==> config.mk <==
export PLATFORM = ihp-sg13g2
export DESIGN_NAME = strip_alloc_update
export DESIGN_NICKNAME = d
export VERILOG_FILES = /design/src/rtl/strip_alloc_update.sv
export SDC_FILE = /design/constraint.sdc
export NUM_CORES = 1
export LEC_CHECK = 0
export ABC_AREA = 1
export BUFFER_PORTS_ARGS = -buffer_cell sg13g2_buf_2
export CAP_MARGIN = 25
export CORE_UTILIZATION = 47
export DETAILED_ROUTE_END_ITERATION = 16
export PLACE_DENSITY = 0.7
export SLEW_MARGIN = 20
export SYNTH_ARGS = -nofsm -noshare
export SYNTH_HDL_FRONTEND = slang
export SYNTH_SLANG_ARGS = --single-unit
==> constraint.sdc <==
create_clock -name clk_i -period 6.38 [get_ports clk_i]
set_clock_uncertainty 0.1 [all_clocks]
set_input_delay 0.957 -clock clk_i [delete_from_list [all_inputs] [get_ports clk_i]]
set_output_delay 0.957 -clock clk_i [all_outputs]
set_load 0.05 [all_outputs]
==> src/rtl/strip_alloc_update.sv <==
// strip_alloc_update: keeps the per-strip occupied-width table. Each accepted
// request is re-checked against the table. If the rectangle fits, the new
// width is committed and the placement X is reported. Three combinational
// read ports drive the upstream least-width selector.
module strip_alloc_update #(
   parameter int MAX_WIDTH  = 128,
   parameter int NUM_STRIPS = 13
) (
   input  logic                  clk_i,
   input  logic                  rst_i,
   input  logic                  clear_i,
   input  logic                  valid_i,
   output logic                  ready_o,
   input  logic [3:0]            strip_id_i,
   input  logic [7:0]            strip_width_i,
   input  logic [7:0]            rect_width_i,
   output logic                  place_valid_o,
   output logic                  place_ok_o,
   output logic                  place_stale_o,
   output logic [3:0]            place_strip_id_o,
   output logic [7:0]            place_x_o,
   output logic [7:0]            placed_count_o,
   output logic [NUM_STRIPS-1:0] full_mask_o,
   input  logic [3:0]            rd_id_0_i,
   input  logic [3:0]            rd_id_1_i,
   input  logic [3:0]            rd_id_2_i,
   output logic [7:0]            rd_width_0_o,
   output logic [7:0]            rd_width_1_o,
   output logic [7:0]            rd_width_2_o
);

   typedef enum logic [1:0] {
      IDLE  = 2'd0,
      CHECK = 2'd1,
      RESP  = 2'd2
   } state_t;

   localparam logic [7:0] FULL_W8 = 8'(MAX_WIDTH);
   localparam logic [8:0] FULL_W9 = 9'(MAX_WIDTH);
   localparam logic [4:0] NUM_S5  = 5'(NUM_STRIPS);

   state_t state_reg, state_next;
   logic   ready;
   logic   accept;

   // Request fields captured at the acceptance edge.
   logic [3:0] id_reg;
   logic [7:0] hint_reg;
   logic [7:0] rect_reg;

   // The width table. Flops rather than block RAM, because three
   // combinational read ports and one check port are needed at once.
   logic [7:0] table_reg [NUM_STRIPS];

   logic                  place_valid_reg;
   logic                  place_ok_reg;
   logic                  place_stale_reg;
   logic [3:0]            place_id_reg;
   logic [7:0]            place_x_reg;
   logic [7:0]            count_reg;
   logic [NUM_STRIPS-1:0] full_mask_reg;

   // Check datapath signals.
   logic       in_range;
   logic [7:0] old_width;
   logic [8:0] sum;
   logic       fit;
   logic       commit;

   // Table lookup. An ID with no strip behind it reads as a full strip,
   // so the selector never picks a strip that does not exist.
   function automatic logic [7:0] table_read(input logic [3:0] id);
      logic [7:0] val;
      val = FULL_W8;
      for (int k = 0; k < NUM_STRIPS; k++) begin
         if (id == 4'(k)) begin
            val = table_reg[k];
         end
      end
      return val;
   endfunction

   // Next-state and handshake decode.
   always_comb begin
      state_next = state_reg;
      ready      = 1'b1;
      case (state_reg)
         IDLE: begin
            if (valid_i) state_next = CHECK;
         end
         CHECK: begin
            ready      = 1'b0;
            state_next = RESP;
         end
         RESP: begin
            if (valid_i) state_next = CHECK;
            else         state_next = IDLE;
         end
         default: begin
            state_next = IDLE;
         end
      endcase
   end

   assign accept = valid_i & ready & ~clear_i;

   // State register. A clear forces IDLE, which drops any request in CHECK.
   always_ff @(posedge clk_i or posedge rst_i) begin
      if (rst_i) begin
         state_reg <= IDLE;
      end else if (clear_i) begin
         state_reg <= IDLE;
      end else begin
         state_reg <= state_next;
      end
   end

   // Capture the request fields when a request is accepted.
   always_ff @(posedge clk_i or posedge rst_i) begin
      if (rst_i) begin
         id_reg   <= 4'd0;
         hint_reg <= 8'd0;
         rect_reg <= 8'd0;
      end else if (accept) begin
         id_reg   <= strip_id_i;
         hint_reg <= strip_width_i;
         rect_reg <= rect_width_i;
      end
   end

   // Fit check against the authoritative table. The sum is 9 bits wide so
   // that it cannot wrap.
   always_comb begin
      in_range  = ({1'b0, id_reg} < NUM_S5);
      old_width = table_read(id_reg);
      sum       = {1'b0, old_width} + {1'b0, rect_reg};
      fit       = in_range & (rect_reg != 8'd0) & (sum <= FULL_W9);
      commit    = (state_reg == CHECK) & fit & ~clear_i;
   end

   // Table and full-mask update. Both change on the same edge, so the mask
   // always matches the table.
   always_ff @(posedge clk_i or posedge rst_i) begin
      if (rst_i) begin
         for (int k = 0; k < NUM_STRIPS; k++) table_reg[k] <= 8'd0;
         full_mask_reg <= '0;
      end else if (clear_i) begin
         for (int k = 0; k < NUM_STRIPS; k++) table_reg[k] <= 8'd0;
         full_mask_reg <= '0;
      end else if (commit) begin
         for (int k = 0; k < NUM_STRIPS; k++) begin
            if (id_reg == 4'(k)) begin
               table_reg[k]     <= sum[7:0];
               full_mask_reg[k] <= (sum == FULL_W9);
            end
         end
      end
   end

   // Count successful placements. The count saturates at 255.
   always_ff @(posedge clk_i or posedge rst_i) begin
      if (rst_i) begin
         count_reg <= 8'd0;
      end else if (clear_i) begin
         count_reg <= 8'd0;
      end else if (commit && count_reg != 8'hFF) begin
         count_reg <= count_reg + 8'd1;
      end
   end

   // Result registers. The valid bit pulses for the RESP cycle only.
   // The other fields hold until the next result.
   always_ff @(posedge clk_i or posedge rst_i) begin
      if (rst_i) begin
         place_valid_reg <= 1'b0;
         place_ok_reg    <= 1'b0;
         place_stale_reg <= 1'b0;
         place_id_reg    <= 4'd0;
         place_x_reg     <= 8'd0;
      end else if (clear_i) begin
         place_valid_reg <= 1'b0;
      end else if (state_reg == CHECK) begin
         place_valid_reg <= 1'b1;
         place_ok_reg    <= fit;
         place_stale_reg <= in_range & (old_width != hint_reg);
         place_id_reg    <= id_reg;
         place_x_reg     <= in_range ? old_width : 8'd0;
      end else begin
         place_valid_reg <= 1'b0;
      end
   end

   assign ready_o          = ready;
   assign place_valid_o    = place_valid_reg;
   assign place_ok_o       = place_ok_reg;
   assign place_stale_o    = place_stale_reg;
   assign place_strip_id_o = place_id_reg;
   assign place_x_o        = place_x_reg;
   assign placed_count_o   = count_reg;
   assign full_mask_o      = full_mask_reg;

   assign rd_width_0_o = table_read(rd_id_0_i);
   assign rd_width_1_o = table_read(rd_id_1_i);
   assign rd_width_2_o = table_read(rd_id_2_i);

endmodule

Word level (Yosys, flattened, before mapping)
Index checks and enable logic that the tools add are counted. W data, S select, Z words.

Bits of input ports: 36. Output and inout port bits: 61. Bits in registers: 162.

Mux-type cells: 92. Bitwise operators: 8. Reductions and logical operators: 36. Magnitude comparators: 2. Add/subtract/negate cells: 2. Eq/ne operators: 54.

Operator list (number): $mux W8 (68); $mux W104 (2); $eq A4 B4 Y1 const B (20); $eq A4 B3 Y1 const B (16); $eq A4 B2 Y1 const B (8); $reduce_bool A2 Y1 (15); $reduce_and A2 Y1 (14); $mux W13 (2); $mux W1 (17); $eq A4 B1 Y1 const B (4); $logic_not A4 Y1 (4); $add A8 B8 Y9 (1); $eq A9 B8 Y1 const B (1); $le A9 B8 Y1 const B (1); $add A8 B1 Y8 const B (1); $ne A8 B8 Y1 (1); $ne A8 B8 Y1 const B (1); $reduce_bool A8 Y1 (1); $and A1 B1 Y1 (7); $pmux W2 S3 (1); $lt A4 B4 Y1 const B (1); $mux W2 (2); $ne A3 B3 Y1 const B (1); $eq A2 B1 Y1 const B (1); 4 further kinds (4).

Depth between registers and ports, before layout
Word-level depth: 22. Gate-level depth with buffers: 29. Mapped depth without buffers: 25.

Worst setup path after synthesis
Ideal clock, no wire load.

Kind: input port to output port. Start: input port rd_id_2_i[2]. End: output port rd_width_2_o[7]. Cell stages on the path: 11. Path slack: 3.225 ns. Data arrival time: 2.098 ns. Cells stage by stage: inv_1 nor2_1 inv_1 nor2_1 a221oi_1 a22oi_1 a221oi_1 o21ai_1 o21ai_1 o21ai_1 o21ai_1.

Word-level cells in the longest chain between the ends: 14. Elaborated cells between the ends (all ways): 26.

Ends and longest elaborated chain: from (decl) (RTL line 26) `input logic [3:0] rd_id_2_i,`; $logic_not A4 Y1 (RTL line 76) `if (id == 4'(k)) begin`; $mux W8 (12 in a row) (RTL line 76); $mux W8 (*) (RTL line 76); to (decl) (RTL line 29) `output logic [7:0] rd_width_2_o`.

Every way passes the cells marked *; elsewhere a longest branch is shown, timed or not.

Worst setup path in the final report
Start: input port rd_id_2_i[3]. End: output port rd_width_2_o[7].

The elaborated chain is that of the path after synthesis.

==> run metrics <==
H-tree depth=5; vias in the first global route=10,710; #FFs+latches synth=162; final period utilization=a little under three fifths; worst-path fanout max=8; Slew @ Worst Pin=between 700 and 800 ps; Reg power frac=51.7%; CP Capture Type=primary output; grt total ovfl=0; Clk network pwr share=about 40%; Layout area overhead=13.84%; initial core utilization=between 40% and 50%; initial antenna violation count=0; RSZ-0062 raised after global routing=false; combinational power share=between 8 and 9%; max-fanout violation count=1; status=finished, violations left; GPL Wtd Cong=about 0.66; reg-to-reg startpoint=id_reg[1]$_DFFE_PP0P_; FP Rows=52; post-route ant nets=0; post-cts hold buffer count=0; Core Util, Final=54.14%; Chip Height=233.3 microns; largest net degree at the start of global routing=17; Synth area leaders=dfrbpq_1, nand2_1, nand3_1; pwr/cell area=approximately 130 nW/um^2; Clock Tree Root=buf_8; DIE WIDTH=233.3 microns; Starting DRT DRC Count=between 1,000 and 1,500; Tapcell Cnt=0; Setup Buffers After CTS=0; hold path depth=1; minimum hold slack=~150 ps; Sw Pwr=~0.00055 W; Die ar.=about 54,000 sq um; Inserted Diodes=0; fraction of layout cells with a size suffix above 1=12.40%; multi-input logic area=9306 sq um; CP startpoint kind=input port; cell area after synthesis=18,490 sq um; count of TritonRoute iterations in the first routing pass=5; Slew HR=just under 70%; vias per cell=just over 7; Synth warnings=1; via count=roughly 11,000; WL/cell=roughly 35 microns; failing checks=fanout limit; leakage=1211 nW; Hold Violations, Final=0; largest buffer count on any clock path=3; fin crit period=3573 ps; crit path kind=in -> out; io pins=97; sequential fraction of the synthesis area=about 43%; Critical Path RT=around 5300 ps; Hold Startpoint=state_reg[0]$_DFFE_PP0P_; Critical Path AT=around 2500 ps; reg2reg end=full_mask_o[9]$_DFFE_PP0P_; max reg flops=approximately 100; clock slew at reported path FFs=20 ps; cell taking the most area after synthesis=dfrbpq_1; Layout fillers=2,274; TritonCTS sink count=roughly 160; syn nets=approximately 1,400; area fraction of the dominant cell type after synthesis=42.93%; Max Cap Violations=0; Fmax=between 0.2 and 0.3 GHz; worst r2r path cells=24; commonest non-fill, non-tap cells in the layout=nand2_1, nand3_1, dfrbpq_1; commonest non-fill, non-tap cell in the layout=nand2_1; setup TNS=0 ps; Reg2Reg Setup Slack=2840 ps; fin. max-slew vios=0; CTS Buf Count=49; post-cts resize count=0; prevailing post-synth register cell=dfrbpq_1; gr usage total=13.21%; cell internal pwr=about 0.0022 W; drt drc=0; final cell count without fillers=roughly 1,600; CTS tree=done; WHS Endpoint=state_reg[0]$_DFFE_PP0P_; peak supply drop=~4100 uV; global-route wire length before repair=slightly above 80,000 microns; IO buf count=96; drt total wl=around 55,000 microns; synth unique cells=32; Core Area=slightly below 40,000 sq um; Hold Crit Class=reg -> reg; Reg area=7936 sq um; Cells after Synth=1,367; latest clock arrival within the worst-skew pair=roughly 380 ps; nets=1,593; post-DP HPWL=roughly 44,000 microns; final setup fails=0; sw frac=roughly a fifth; Mapped Avg Cell Area=between 10 and 15 sq um; Placed Cells=~1,500
==> final cells by class <==
class                      count  area share [%]
multi-input combinational   1031           44.22
clock buffer                  49           7.147
timing repair buffer         199           7.690
sequential                   162           37.71
clock inverter                 2         0.05172
inverter                     114           3.190
==> metrics by stage <==
step	setup slack (ps)	area, sq um	total power, W
finish	2807	21050	0.002785
detailed placement	2863	19530	0.001692
global route	2632	21050	0.002853
global placement	2911	19530	0.001689
CTS	2849	21050	0.002780
floorplan	2359	18490	0.001621
==> critical path, cell delays in order <==
cell and delay [ps]:
buf_2 70, nor2_1 120, inv_1 70, nor2_1 360, nand2_1 120, o21ai_1 70
a221oi_1 60, a22oi_1 130, a221oi_1 60, o21ai_1 90, o21ai_1 80, o21ai_1 60
o21ai_1 100, buf_2 170
==> cells in the mapped netlist, types with 7 or more instances <==
library cell,instances
nand2_1,402
dfrbpq_1,162
nand3_1,162
nor2_1,101
inv_1,100
a22oi_1,75
nand4_1,44
a221oi_1,40
buf_1,37
a21oi_1,32
nor2b_1,27
o21ai_1,23
mux2_1,21
nand2_2,20
nor3_1,15
nor2_2,14
xor2_1,11
buf_2,10
buf_4,10
xnor2_1,9
and2_1,8
inv_2,7
inv_4,7
==> worst max-delay path by stage <==
stage                                     start                    endpoint  slack (ps)
after floorplan                           rst_i  full_mask_o[0]$_DFFE_PP0P_        2360
after global placement             rd_id_2_i[3]             rd_width_2_o[7]        2910
after detailed placement           rd_id_2_i[2]             rd_width_2_o[7]        2860
after CTS                          rd_id_2_i[2]             rd_width_2_o[7]        2850
after global routing      id_reg[1]$_DFFE_PP0P_  full_mask_o[9]$_DFFE_PP0P_        2630
final                              rd_id_2_i[3]             rd_width_2_o[7]        2810
==> cells by family (layout without fill, tap and decap cells) <==
logic type                count (synthesis)  after routing  share of synthesized area, %
muxes                                    21             21                         2.061
and+or+nand+nor                         817            817                         36.25
xor gates and xnor gates                 20             20                         1.570
DFF                                     162            162                         42.93
buffers and inverters                   174            364                         6.743
AOI/OAI and AO/OA                       173            173                         10.45
==> layer usage <==
metal | track usage (%) | vias up | routed length [microns]
Metal1 | - | 5154 | -
Metal2 | 30.40 | 5102 | 23560
Metal3 | 21.51 | 759 | 24880
Metal4 | 1.668 | 82 | 5954
Metal5 | 0.2930 | - | 718
==> power by group through the flow <==
| stage | Clock, W | Combinational (W) | Sequential (W) |
|---|---|---|---|
| after global routing | 0.00115 | 0.000265 | 0.00144 |
| after global placement | 0 | 0.000240 | 0.00145 |
| after detailed placement | 0 | 0.000242 | 0.00145 |
| after floorplan | 0 | 0.000147 | 0.00147 |
| final | 0.00110 | 0.000247 | 0.00144 |
| after CTS | 0.00110 | 0.000243 | 0.00144 |
Power figures use the tool's default switching activity.
